File: config.mk
export PLATFORM = ihp-sg13g2
export DESIGN_NAME = execute_muldiv_stage
export DESIGN_NICKNAME = d
export VERILOG_FILES = /design/src/rtl/execute_muldiv_stage.sv
export SDC_FILE = /design/constraint.sdc
export NUM_CORES = 1
export LEC_CHECK = 0
export BUFFER_PORTS_ARGS = -buffer_cell sg13g2_buf_1
export CAP_MARGIN = 0
export CORE_MARGIN = 24
export CORE_UTILIZATION = 55
export CTS_CLUSTER_DIAMETER = 200
export CTS_CLUSTER_SIZE = 4
export DETAILED_ROUTE_END_ITERATION = 12
export GPL_TIMING_DRIVEN = 1
export PLACE_DENSITY = 0.76
export SETUP_SLACK_MARGIN = 0.2
export SLEW_MARGIN = 20
export SYNTH_ARGS = -nofsm -noshare
export SYNTH_HDL_FRONTEND = slang
export SYNTH_SLANG_ARGS = --single-unit
File: constraint.sdc
create_clock -name CLK -period 6.7 [get_ports CLK]
set_input_delay 1.34 -clock CLK [delete_from_list [all_inputs] [get_ports CLK]]
set_output_delay 1.34 -clock CLK [all_outputs]
set_load 0.02 [all_outputs]
File: src/rtl/execute_muldiv_stage.sv
// Execute stage: single-cycle ALU plus an iterative shift-add multiplier / restoring divider.
// States: IDLE = ALU path, accepts work | RUN = one mul/div step per edge | DONE = result waits for an advance edge.
module execute_muldiv_stage #(
  parameter int WIDTH = 32,
  parameter int REGW  = 5
) (
  input  logic             CLK,
  input  logic             nRST,
  input  logic             ihit,
  input  logic             flush,
  input  logic             freeze,
  input  logic             in_valid,
  input  logic [2:0]       in_op,
  input  logic [WIDTH-1:0] in_porta,
  input  logic [WIDTH-1:0] in_portb,
  input  logic [WIDTH-1:0] in_imm,
  input  logic             in_alusrc,
  input  logic [1:0]       fwd_sel_a,
  input  logic [1:0]       fwd_sel_b,
  input  logic [WIDTH-1:0] fwd_ex_data,
  input  logic [WIDTH-1:0] fwd_wb_data,
  input  logic [REGW-1:0]  in_rw,
  input  logic             in_regwen,
  output logic             busy,
  output logic             out_valid,
  output logic             out_regwen,
  output logic [WIDTH-1:0] out_result,
  output logic [REGW-1:0]  out_rw,
  output logic             out_divzero
);
  localparam int CW = $clog2(WIDTH);

  typedef enum logic [1:0] {IDLE, RUN, DONE} state_t;

  state_t           state_q, state_d;
  logic [CW-1:0]    cnt_q, cnt_d;
  logic [WIDTH-1:0] x_q, x_d, y_q, y_d;
  logic [WIDTH:0]   acc_q, acc_d;
  logic             is_div_q, is_div_d, dz_q, dz_d, cap_regwen_q, cap_regwen_d;
  logic [REGW-1:0]  cap_rw_q, cap_rw_d;

  logic [WIDTH-1:0] res_q, res_d;
  logic [REGW-1:0]  rw_q, rw_d;
  logic             valid_q, valid_d, regwen_q, regwen_d, divz_q, divz_d;

  logic [WIDTH-1:0] op_a, op_b, fwd_b, alu_res, mul_sum;
  logic [WIDTH:0]   rem_sh, rem_sub;
  logic             adv, flush_go, is_multi;

  assign adv      = ihit & ~freeze & ~flush;
  assign flush_go = flush & ihit;
  assign is_multi = (in_op[2:1] == 2'b11);

  always_comb begin
    case (fwd_sel_a)
      2'd1:    op_a = fwd_ex_data;
      2'd2:    op_a = fwd_wb_data;
      default: op_a = in_porta;
    endcase
    case (fwd_sel_b)
      2'd1:    fwd_b = fwd_ex_data;
      2'd2:    fwd_b = fwd_wb_data;
      default: fwd_b = in_portb;
    endcase
    op_b = in_alusrc ? in_imm : fwd_b;
  end

  always_comb begin
    alu_res = '0;
    case (in_op)
      3'd0:    alu_res = op_a + op_b;
      3'd1:    alu_res = op_a - op_b;
      3'd2:    alu_res = op_a & op_b;
      3'd3:    alu_res = op_a | op_b;
      3'd4:    alu_res = op_a ^ op_b;
      3'd5:    alu_res = {{(WIDTH-1){1'b0}}, ($signed(op_a) < $signed(op_b))};
      default: alu_res = '0;
    endcase
  end

  // x holds multiplicand (mul) or dividend shifting into quotient (div); acc is product or remainder.
  always_comb begin
    mul_sum = acc_q[WIDTH-1:0] + (y_q[0] ? x_q : {WIDTH{1'b0}});
    rem_sh  = {acc_q[WIDTH-1:0], x_q[WIDTH-1]};
    rem_sub = rem_sh - {1'b0, y_q};
  end

  always_comb begin
    state_d      = state_q;
    cnt_d        = cnt_q;
    x_d          = x_q;
    y_d          = y_q;
    acc_d        = acc_q;
    is_div_d     = is_div_q;
    dz_d         = dz_q;
    cap_rw_d     = cap_rw_q;
    cap_regwen_d = cap_regwen_q;
    res_d        = res_q;
    rw_d         = rw_q;
    valid_d      = valid_q;
    regwen_d     = regwen_q;
    divz_d       = divz_q;

    case (state_q)
      IDLE: begin
        if (adv && in_valid && is_multi) begin
          state_d      = RUN;
          cnt_d        = '0;
          x_d          = op_a;
          y_d          = op_b;
          acc_d        = '0;
          is_div_d     = in_op[0];
          dz_d         = in_op[0] && (op_b == '0);
          cap_rw_d     = in_rw;
          cap_regwen_d = in_regwen;
          {res_d, rw_d, valid_d, regwen_d, divz_d} = '0;
        end else if (adv) begin
          res_d    = alu_res;
          rw_d     = in_rw;
          valid_d  = in_valid;
          regwen_d = in_regwen;
          divz_d   = 1'b0;
        end
      end
      RUN: begin
        x_d = {x_q[WIDTH-2:0], 1'b0};
        if (is_div_q) begin
          if (rem_sh >= {1'b0, y_q}) begin
            acc_d  = rem_sub;
            x_d[0] = 1'b1;
          end else begin
            acc_d = rem_sh;
          end
        end else begin
          acc_d = {1'b0, mul_sum};
          y_d   = y_q >> 1;
        end
        cnt_d = cnt_q + CW'(1);
        if (cnt_q == CW'(WIDTH-1)) state_d = DONE;
        if (adv) {res_d, rw_d, valid_d, regwen_d, divz_d} = '0;
      end
      DONE: begin
        if (adv) begin
          res_d    = is_div_q ? x_q : acc_q[WIDTH-1:0];
          rw_d     = cap_rw_q;
          valid_d  = 1'b1;
          regwen_d = cap_regwen_q;
          divz_d   = dz_q;
          state_d  = IDLE;
        end
      end
      default: state_d = IDLE;
    endcase

    if (flush_go) begin
      state_d = IDLE;
      cnt_d   = '0;
      {x_d, y_d, acc_d, is_div_d, dz_d, cap_rw_d, cap_regwen_d} = '0;
      {res_d, rw_d, valid_d, regwen_d, divz_d} = '0;
    end
  end

  always_ff @(posedge CLK or negedge nRST) begin
    if (!nRST) begin
      state_q      <= IDLE;
      cnt_q        <= '0;
      x_q          <= '0;
      y_q          <= '0;
      acc_q        <= '0;
      is_div_q     <= 1'b0;
      dz_q         <= 1'b0;
      cap_rw_q     <= '0;
      cap_regwen_q <= 1'b0;
      res_q        <= '0;
      rw_q         <= '0;
      valid_q      <= 1'b0;
      regwen_q     <= 1'b0;
      divz_q       <= 1'b0;
    end else begin
      state_q      <= state_d;
      cnt_q        <= cnt_d;
      x_q          <= x_d;
      y_q          <= y_d;
      acc_q        <= acc_d;
      is_div_q     <= is_div_d;
      dz_q         <= dz_d;
      cap_rw_q     <= cap_rw_d;
      cap_regwen_q <= cap_regwen_d;
      res_q        <= res_d;
      rw_q         <= rw_d;
      valid_q      <= valid_d;
      regwen_q     <= regwen_d;
      divz_q       <= divz_d;
    end
  end

  assign busy        = (state_q != IDLE);
  assign out_valid   = valid_q;
  assign out_regwen  = regwen_q;
  assign out_result  = res_q;
  assign out_rw      = rw_q;
  assign out_divzero = divz_q;
endmodule

==> results.md, run 1 <==
* Status: complete, but fails checks
* Violated checks: fanout limit
* Total grt overflow at 0
* Multi-input logic area at ~0.022 sq mm
* Critical path peak fanout at 8
* Vias in the first global route at 20,420
* RD Place Congestion at 0.5716
* Setup TNS at 0 ns
* Fin Hold WS at 0.2818 ns
* Cts repair resizes at 0
* DR vias at 21,490
* Core Region at between 0.05 and 0.06 sq mm
* Worst Path Arrival at 5.61 ns
* Post-CTS setup buffer count at 0
* Post-Syn Area at 0.03380 sq mm
* Final Power at roughly 3.3 mW
* Antenna diode count at 0
* Sequential cell area at roughly 0.0074 sq mm
* Wire length of the first global-routing pass at 137,300 um
* Via-to-Cell Ratio at about 7.0
* Syn_nets at approximately 3,100
* Final Hold Vio Count at 0
* Crit. End Element: flip-flop
* CP most frequent cell: buf_1
* Cell family with most CP delay: buffers and inverters
* Post-Route WL at 89,180 um
* Slew Limit Fails at 0
* Clk root buf: buf_8
* CTS sink count at about 150
* Synth warn at 1
* Min-delay worst type: flip-flop to flip-flop
* Tot GR Track Use at between 10% and 20%
* Fin crit period at 5.377 ns
* Crit Path Category: input pin to flip-flop
* TritonCTS clock tree: built
* Share of cells above drive strength 1 at 1.931%
* Sequential fraction of the synthesis area at 21.89%
* Clk Latency, worst-skew pair at around 0.38 ns
* Worst reg2reg setup slack at ~2.7 ns
* Tapcells inserted at 0
* Syn Area/Cell at roughly 12 sq um
* Initial antenna violation count at 0
* Crit-path slowest cell: buf_1
* Final setup viols at 0
* Area Growth Syn to Fin at 4.789%
* RSZ-0062 raised after global routing: no
* Ports at ~220
* Max-fanout violation count at 1
* Post-synth cell types at 34
* Initial DRC count at between 1,500 and 2,000
* Finished Layout Cells at slightly above 3,000
* Slew @ Worst Pin at 0.7348 ns
* Final HPWL from detailed placement at around 74,000 um
* Fill cell count at between 3,000 and 4,000
* Num CTS Buffers at about 50
* FF+latch count, synth at approximately 150
* WP buf/inv at 15
* Ys flop type: dfrbpq_1
* Number of nets still failing antenna checks after routing at 0
* WL/cell at roughly 29 um
* Final Skew at about 0.015 ns
* Syn Inst Count at approximately 3,000
* Final period utilization at 80.25%
* Max Cap Viol at 0
* Row count at 64
* Hold_buf cts at 0
* Fmax at around 0.19 GHz
* Initial Utilization at a little under three fifths
* TritonRoute pass-1 iters at 5
* Die area at 0.08755 sq mm
* Port Buffers at 220
* Die width at roughly 300 um
* Fin nets at about 3,200
* Deepest clock path buffer count at 3
* Worst-path clk slew at ~0.020 ns
* Inst Count DP at about 3,000
* Post-route DRC at 0
* H-tree depth at 5
* Worst vdd ir at approximately 3.0 mV
* PD cells at approximately 94 mW/mm^2
* Slew margin rel. at a little over two thirds
* Startpoint Class: input pin
* Req. time, crit path at 6.93 ns
* Die H at between 200 and 300 um
* Worst path max stage delay at 0.22 ns
* Leak at 1694 nW
* Pin count of the biggest net entering global routing at 17
==> routing by layer <==
metal | vias up | GRT usage, % | routed length, um
Metal4 | 42 | 0.4156 | 6687
Metal5 | - | 0.07754 | 407
Metal2 | 9956 | 30.72 | 40930
Metal3 | 1155 | 21.31 | 41160
Metal1 | 10340 | - | -
==> sequential cells by signal (all words and copies together) (netlist names) <==
name / flops
acc_q: 32
cap_regwen_q: 1
cap_rw_q: 5
cnt_q: 5
dz_q: 1
is_div_q: 1
out_divzero: 1
out_regwen: 1
out_result: 32
out_rw: 5
out_valid: 1
state_q: 2
x_q: 32
y_q: 32
==> synth_stat cells (75+ instances only) <==
| cell | count | area share [%] |
|---|---|---|
| mux2_1 | 136 | 7.3 |
| xnor2_1 | 96 | 4.1 |
| a22oi_1 | 125 | 4.0 |
| inv_1 | 149 | 2.4 |
| nand2b_1 | 107 | 2.9 |
| o21ai_1 | 398 | 11 |
| nor3_1 | 75 | 2.0 |
| dfrbpq_1 | 151 | 22 |
| buf_1 | 295 | 6.3 |
| a21o_1 | 76 | 2.9 |
| nand2_1 | 315 | 6.8 |
| nor2_1 | 271 | 5.8 |
| nand3_1 | 95 | 2.6 |
| a21oi_1 | 215 | 5.8 |
==> where the power goes <==
part	total, mW	internal (mW)	switching [mW]
combinational	0.906	0.333	0.573
sequential	1.40	1.33	0.0674
clock	1.04	0.712	0.328
total	3.34	2.37	0.968
==> cells in the final DEF (no fill, tap or decap), types with 6 or more instances in the layout <==
cell type,Yosys,final
nand2b_1,107,107
mux2_1,136,136
nor2b_1,38,38
or4_1,6,6
nand3b_1,10,10
o21ai_1,398,398
xnor2_1,96,96
and3_1,19,19
a21oi_1,215,215
nand2_1,315,315
and2_1,64,64
or3_1,10,10
a21o_1,76,76
xor2_1,16,16
a22oi_1,125,125
nand4_1,31,31
or2_1,33,33
a221oi_1,70,70
buf_8,18,33
dfrbpq_1,151,151
nor4_1,17,17
buf_1,295,461
nor2_1,271,271
nand3_1,95,95
nor3_1,75,75
inv_1,149,158
buf_16,0,16
==> worst register-to-register path: stages (launching register included) <==
cell	delay, ns
dfrbpq_1	0.24
buf_1	0.23
buf_1	0.22
o21ai_1	0.09
a22oi_1	0.16
nand4_1	0.18
nor3_1	0.21
nor3_1	0.12
a21o_1	0.19
a221oi_1	0.20
nand3_1	0.16
a221oi_1	0.22
nor4_2	0.12
and3_1	0.15
or3_1	0.21
a21oi_1	0.10
a22oi_1	0.09
o21ai_1	0.31
a221oi_1	0.11
nor4_1	0.24
mux2_1	0.21
nand3b_1	0.09
==> metrics by stage <==
stage | area (sq um) | util (%) | setup WS, ns
5_1_grt | 35410 | 59.10 | 0.9966
2_1_floorplan | 33800 | - | 2.623
3_5_place_dp | 33860 | 56.51 | 1.058
4_1_cts | 35410 | 59.10 | 1.444
3_3_place_gp | 33860 | 56.51 | 1.318
6_report | 35410 | 59.10 | 1.323
==> kinds of logic (layout without fill, tap and decap cells) <==
family	count (synthesis)	count (layout)	share of synthesized area, %
AND/OR/NAND/NOR	1101	1101	27.38
AO/OA/AOI/OAI	888	888	26.51
buffers and inverters	527	668	12.11
flip-flops	151	151	21.89
multiplexers	136	136	7.303
XOR/XNOR	112	112	4.811
==> cell type report <==
class	count	area share, %
repair buffers	461	9.448
clock buffers	49	4.247
clock inverters	9	0.1383
multi-input cells	2237	62.99
inverters	149	2.290
flip-flops and latches	151	20.89
==> worst paths after layout <==
path / startpoint / endpoint / cells after the start
max: fwd_sel_a[1] / out_result[28] / 27
max in group asynchronous: nRST / out_result[13] / 7
min: out_result[2] / out_result[2] / 2
min in group asynchronous: nRST / x_q[25] / 2
min reg2reg: out_result[2] / out_result[2] / 2
max reg2reg: y_q[0] / acc_q[29] / 21
(Power assumes the default switching activity.)
==> run 2: changes to the inputs <==
clock period = 5.16 ns   (was 6.7 ns; I/O delays follow)
==> run 2 against run 1 <==
The flow still finishes with violations (fanout limit). Clock skew decreased by 0.0046 ns. Via count about the same. Cell count is 0.46% higher. Clock-buffer cell count unchanged. Worst hold slack better by 0.0020 ns. Combinational power is 30% higher. First-iteration DRC count up 1.8%. Sequential power is 29% higher. Setup slack worse by 0.76 ns. Largest power group unchanged. Highest routed layer unchanged.
==> results.md, run 2 (synthesized netlist as in run 1, its figures left out) <==
* Post-CTS setup buffer count at 0 (unchanged)
* Fill cell count at 3,338 (-2.2%)
* Pin count of the biggest net entering global routing at 17 (unchanged)
* Initial DRC count at 1,997 (+1.8%)
* Worst vdd ir at 4.876 mV (+64%)
* WP buf/inv at 14 (-1)
* Tapcells inserted at 0 (unchanged)
* Fmax at ~0.22 GHz
* Req. time, crit path at 5.39 ns (-1.54 ns)
* Cell family with most CP delay: buffers and inverters
* Num CTS Buffers at 49 (unchanged)
* Final Hold Vio Count at 0 (unchanged)
* Setup TNS at 0 ns (unchanged)
* Slew @ Worst Pin at 0.6971 ns (-0.03767 ns)
* Antenna diode count at 0 (unchanged)
* Die area at 0.08755 sq mm (unchanged)
* Via-to-Cell Ratio at 7.008 (-0.36%)
* Hold path depth at 2 (unchanged)
* Clk root buf: buf_8
* Area Growth Syn to Fin at 5.106%
* Post-Route WL at 90,000 um (+0.92%)
* Crit-path slowest cell: buf_1
* Number of nets still failing antenna checks after routing at 0 (unchanged)
* Worst-path clk slew at 0.02 ns (about the same)
* RD Place Congestion at 0.5745 (+0.51%)
* TritonRoute pass-1 iters at 8 (+3)
* Cts repair resizes at 0 (unchanged)
* Min-delay worst type: flip-flop to flip-flop
* Clk Latency, worst-skew pair at 0.38 ns (about the same)
* Final period utilization at around 89%
* Final HPWL from detailed placement at 74,330 um (+1.1%)
* WL/cell at 29.32 um (+0.46%)
* Crit. End Element: flip-flop
* Initial Utilization at 56.40% (unchanged)
* Sequential cell area at 0.007397 sq mm (unchanged)
* Hold_buf cts at 0 (unchanged)
* Final Skew at 0.01033 ns (-0.004571 ns)
* CTS sink count at 151 (unchanged)
* Max Cap Viol at 0 (unchanged)
* RSZ-0062 raised after global routing: no
* Worst path max stage delay at 0.21 ns (about the same)
* Tot GR Track Use at 13.07% (+0.17 points)
* DR vias at 21,510 (+0.098%)
* TritonCTS clock tree: built
* Most frequent cells in the layout: buf_1, o21ai_1, nand2_1
* Slew margin rel. at 72.20% (+1.5 points)
* Fin Hold WS at 0.2838 ns (+0.001996 ns)
* Ports at 221 (unchanged)
* Fin util at 59.28% (+0.18 points)
* Startpoint Class: input pin
* Die H at 295.9 um (unchanged)
* Slew Limit Fails at 0 (unchanged)
* Final setup viols at 0 (unchanged)
* Row count at 64 (unchanged)
* Post-route DRC at 0 (unchanged)
* Total grt overflow at 0 (unchanged)
* Critical path depth at 26 (-3.7%)
* PD cells at 122.4 mW/mm^2 (+30%)
* Fin nets at 3,243 (+0.43%)
* Reg2Reg Depth at 21 (unchanged)
* Wire length of the first global-routing pass at 138,200 um (+0.66%)
* H-tree depth at 5 (unchanged)
* Fin crit period at 4.598 ns
* Die width at 295.9 um (unchanged)
* Crit Path Category: input pin to flip-flop
* Leak at 1703 nW (+0.52%)
* Worst Path Arrival at 4.83 ns (-0.78 ns)
* Multi-input logic area at 0.02231 sq mm (unchanged)
* Critical path peak fanout at 8 (unchanged)
* Vias in the first global route at 20,400 (-0.098%)
* CP most frequent cell: buf_1
* Violated checks: fanout limit
* Share of cells above drive strength 1 at 2.020% (+0.089 points)
* Deepest clock path buffer count at 3 (unchanged)
* Status: complete, but fails checks
* Core Region at 0.05992 sq mm (unchanged)
* Initial antenna violation count at 0 (unchanged)
* Most common cell after layout, fill and taps aside: buf_1
* Max-fanout violation count at 1 (unchanged)
* Port Buffers at 220 (unchanged)
run 2: worst register-to-register path: cells and delay by family (launching register included):
family	cells	stage delay [ns]
AO/OA/AOI/OAI	9	1.48
AND/OR/NAND/NOR	9	1.59
flip-flops	1	0.22
multiplexers	1	0.22
buffers and inverters	2	0.41
run 2: layout make-up:
| class | instances | share of cell area (%) |
|---|---|---|
| multi-input combinational | 2237 | 62.80 |
| sequential | 151 | 20.83 |
| timing repair buffer | 475 | 9.721 |
| clock buffer | 49 | 4.235 |
| inverter | 149 | 2.283 |
| clock inverter | 9 | 0.1379 |
run 2: routing by layer:
metal / vias to the layer above / track usage, % / wire [um]
Metal4: 20 / 0.8796 / 7714
Metal3: 1242 / 21.54 / 41530
Metal5: - / 0 / 161
Metal2: 9898 / 30.85 / 40600
Metal1: 10350 / - / -
run 2: final timing paths:
kind	slack, ns	endpoint	from
worst min-delay path	0.28	out_rw[2]	out_rw[2]
worst max-delay path	0.56	out_result[28]	fwd_sel_a[1]
worst min register to register	0.28	out_rw[2]	out_rw[2]
min in group asynchronous	0.95	x_q[25]	nRST
worst max register to register	1.10	acc_q[29]	y_q[0]
max in group asynchronous	2.98	out_result[3]	nRST
run 2: stage by stage:
stage	instances	total power, mW	worst slack, ns	area, sq um
2_1_floorplan	2915	2.681	1.391	33800
3_3_place_gp	3012	2.925	0.4532	33970
3_5_place_dp	3012	2.967	0.2741	33970
4_1_cts	3070	4.312	0.6874	35520
5_1_grt	3070	4.526	0.2625	35520
6_report	3070	4.347	0.5624	35520
run 2: where the power goes:
| group | switching (mW) | internal [mW] |
|---|---|---|
| registers | 0.0903 | 1.72 |
| logic | 0.742 | 0.434 |
| clock network | 0.430 | 0.925 |
==> run 3: changes to the inputs <==
BUFFER_PORTS_ARGS = not set   (was -buffer_cell sg13g2_buf_1)
DONT_BUFFER_PORTS = 1   (was not set)
PLACE_DENSITY = 0.72   (was 0.76)
==> run 3 against run 2 <==
The run still ends with fanout limit unresolved. Sequential power grew 2%. Utilization shrank 3.8 points. Non-clock buffer count shrank 316. Die area is the same. Sequential share of layout area grew 1.4 points. Combinational power shrank 14%. Cell area shrank 6.5%. Clock power is essentially flat. First-iteration DRC count shrank 7.6%. Via count shrank 6.2%. Critical path type unchanged. Largest cell class unchanged.
==> results.md, run 3 (synthesized netlist as in run 1, its figures left out) <==
* Final setup viols at 0 (unchanged)
* Number of nets still failing antenna checks after routing at 0 (unchanged)
* Tot GR Track Use at 12.35% (-0.72 points)
* Pin count of the biggest net entering global routing at 152 (+135)
* Most frequent cells in the layout: o21ai_1, nand2_1, nor2_1
* Crit Path Category: input pin to flip-flop
* Hold_buf cts at 0 (unchanged)
* Via-to-Cell Ratio at 7.326 (+4.5%)
* Leak at 1817 nW (+6.7%)
* RSZ-0062 raised after global routing: no
* Wire length on Metal2 at 38,470 um (-5.2%)
* Worst vdd ir at 6.656 mV (+37%)
* Die H at 295.9 um (unchanged)
* Final HPWL from detailed placement at 68,960 um (-7.2%)
* Core Region at 0.05992 sq mm (unchanged)
* Worst Path Arrival at 4.34 ns (-0.49 ns)
* Req. time, crit path at 5.39 ns (about the same)
* WL/cell at 31.16 um (+6.3%)
* Status: complete, but fails checks
* Violated checks: fanout limit
* Die area at 0.08755 sq mm (unchanged)
* CTS sink count at 151 (unchanged)
* DR vias at 20,180 (-6.2%)
* Cts repair resizes at 0 (unchanged)
* Initial Utilization at 56.40% (unchanged)
* Final Cell Area at 0.03322 sq mm (-6.5%)
* Initial DRC count at 1,846 (-7.6%)
* Final Skew at 0.02183 ns (+0.01149 ns)
* Slew Limit Fails at 0 (unchanged)
* Worst-path clk slew at 0.03 ns (about the same)
* TritonCTS clock tree: built
* Clk root buf: buf_8
* Fill cell count at 3,477 (+4.2%)
* Final period utilization at 79.67% (-9.4 points)
* Slew @ Worst Pin at 0.7364 ns (+0.03926 ns)
* Reg2Reg Depth at 21 (unchanged)
* Crit. End Element: flip-flop
* Fin nets at 2,927 (-9.7%)
* Deepest clock path buffer count at 3 (unchanged)
* Tapcells inserted at 0 (unchanged)
* Slew margin rel. at 70.63% (-1.6 points)
* Post-Route WL at 85,810 um (-4.7%)
* Hold path depth at 2 (unchanged)
* Final Hold Vio Count at 0 (unchanged)
* Startpoint Class: input pin
* Row count at 64 (unchanged)
* Fmax at 0.2433 GHz (+12%)
* Port Buffers at 0 (-100%)
* Max-fanout violation count at 1 (unchanged)
* Die width at 295.9 um (unchanged)
* Critical path peak fanout at 29 (+21)
* Post-route DRC at 0 (unchanged)
* Ports at 221 (unchanged)
* Setup TNS at 0 ns (unchanged)
* Post-CTS setup buffer count at 0 (unchanged)
* Final Power at 4.217 mW (-3.0%)
* Vias in the first global route at 18,970 (-7.0%)
* RD Place Congestion at 0.5688 (-0.99%)
* Metal3 WL post-DR at 40,430 um (-2.6%)
* Max Cap Viol at 0 (unchanged)
* Num CTS Buffers at 49 (unchanged)
* Antenna diode count at 0 (unchanged)
* Fin crit period at 4.111 ns (-0.4868 ns)
* Area after DPL at 0.03167 sq mm (-6.8%)
* Area Growth Syn to Fin at -1.696%
* Fin Hold WS at 0.2864 ns (+0.002663 ns)
* DR WL Metal4 at 6711 um (-13%)
* H-tree depth at 5 (unchanged)
* PD cells at 126.9 mW/mm^2 (+3.7%)
* TritonRoute pass-1 iters at 5 (-3)
* Wire length of the first global-routing pass at 130,100 um (-5.9%)
* Clk Latency, worst-skew pair at 0.39 ns (about the same)
* Share of cells above drive strength 1 at 2.142% (+0.12 points)
* Min-delay worst type: flip-flop to flip-flop
* Initial antenna violation count at 0 (unchanged)
* Most common cell after layout, fill and taps aside: o21ai_1
* Total grt overflow at 0 (unchanged)
-- run 3: cell types whose count changed in the layout (fill, tap and decap cells not counted), sizes merged --
cell,previous run,this run
buf,524,208
-- run 3: worst max-delay path, stage by stage --
cell and delay, ns:
nand2b_1 0.23, o21ai_1 0.21, nor2_1 0.19, a221oi_1 0.45
a221oi_1 0.20, nand3_1 0.15, a221oi_1 0.11, or4_1 0.29
a21oi_1 0.16, a21o_1 0.23, a221oi_1 0.12, nor3_1 0.20
and2_1 0.16, nor2_1 0.08, nor2_1 0.10, mux2_1 0.17
a22oi_1 0.09, and2_1 0.11, a221oi_1 0.06
-- run 3: worst paths after layout --
kind / start / end / slack (ns)
setup / recovery: in_alusrc / out_result[28] / 1.05
hold / removal: cap_rw_q[4] / cap_rw_q[4] / 0.29
setup reg to reg: y_q[0] / acc_q[29] / 1.06
hold reg to reg: cap_rw_q[4] / cap_rw_q[4] / 0.29
max in group asynchronous: nRST / cap_rw_q[2] / 4.23
min in group asynchronous: nRST / x_q[28] / 0.77
-- run 3: final cells by class --
class / count / area, sq um / area share [%]
sequential: 151 / 7397 / 22.27
clock inverter: 9 / 48.99 / 0.1475
timing repair buffer: 159 / 1154 / 3.474
inverter: 149 / 811.0 / 2.441
multi-input combinational: 2237 / 22310 / 67.14
clock buffer: 49 / 1504 / 4.528
-- run 3: routing by layer --
| metal | share of wire (%) | track usage, % |
|---|---|---|
| Metal2 | 45 | 28.39 |
| Metal3 | 47 | 21.00 |
| Metal4 | 7.8 | 0.7781 |
| Metal5 | 0.22 | 0 |
-- run 3: where the power goes --
part	internal (mW)	switching (mW)
logic	0.391	0.614
clock network	0.925	0.436
registers	1.72	0.126
-- run 3: stage by stage --
step                      std cells  worst slack (ns)  utilization, %
after global routing           2754            0.6916           55.44
after floorplan                2915             1.391               -
after detailed placement       2696            0.6982           52.85
after CTS                      2754             1.101           55.44
final                          2754             1.049           55.44
after global placement         2696            0.8916           52.85
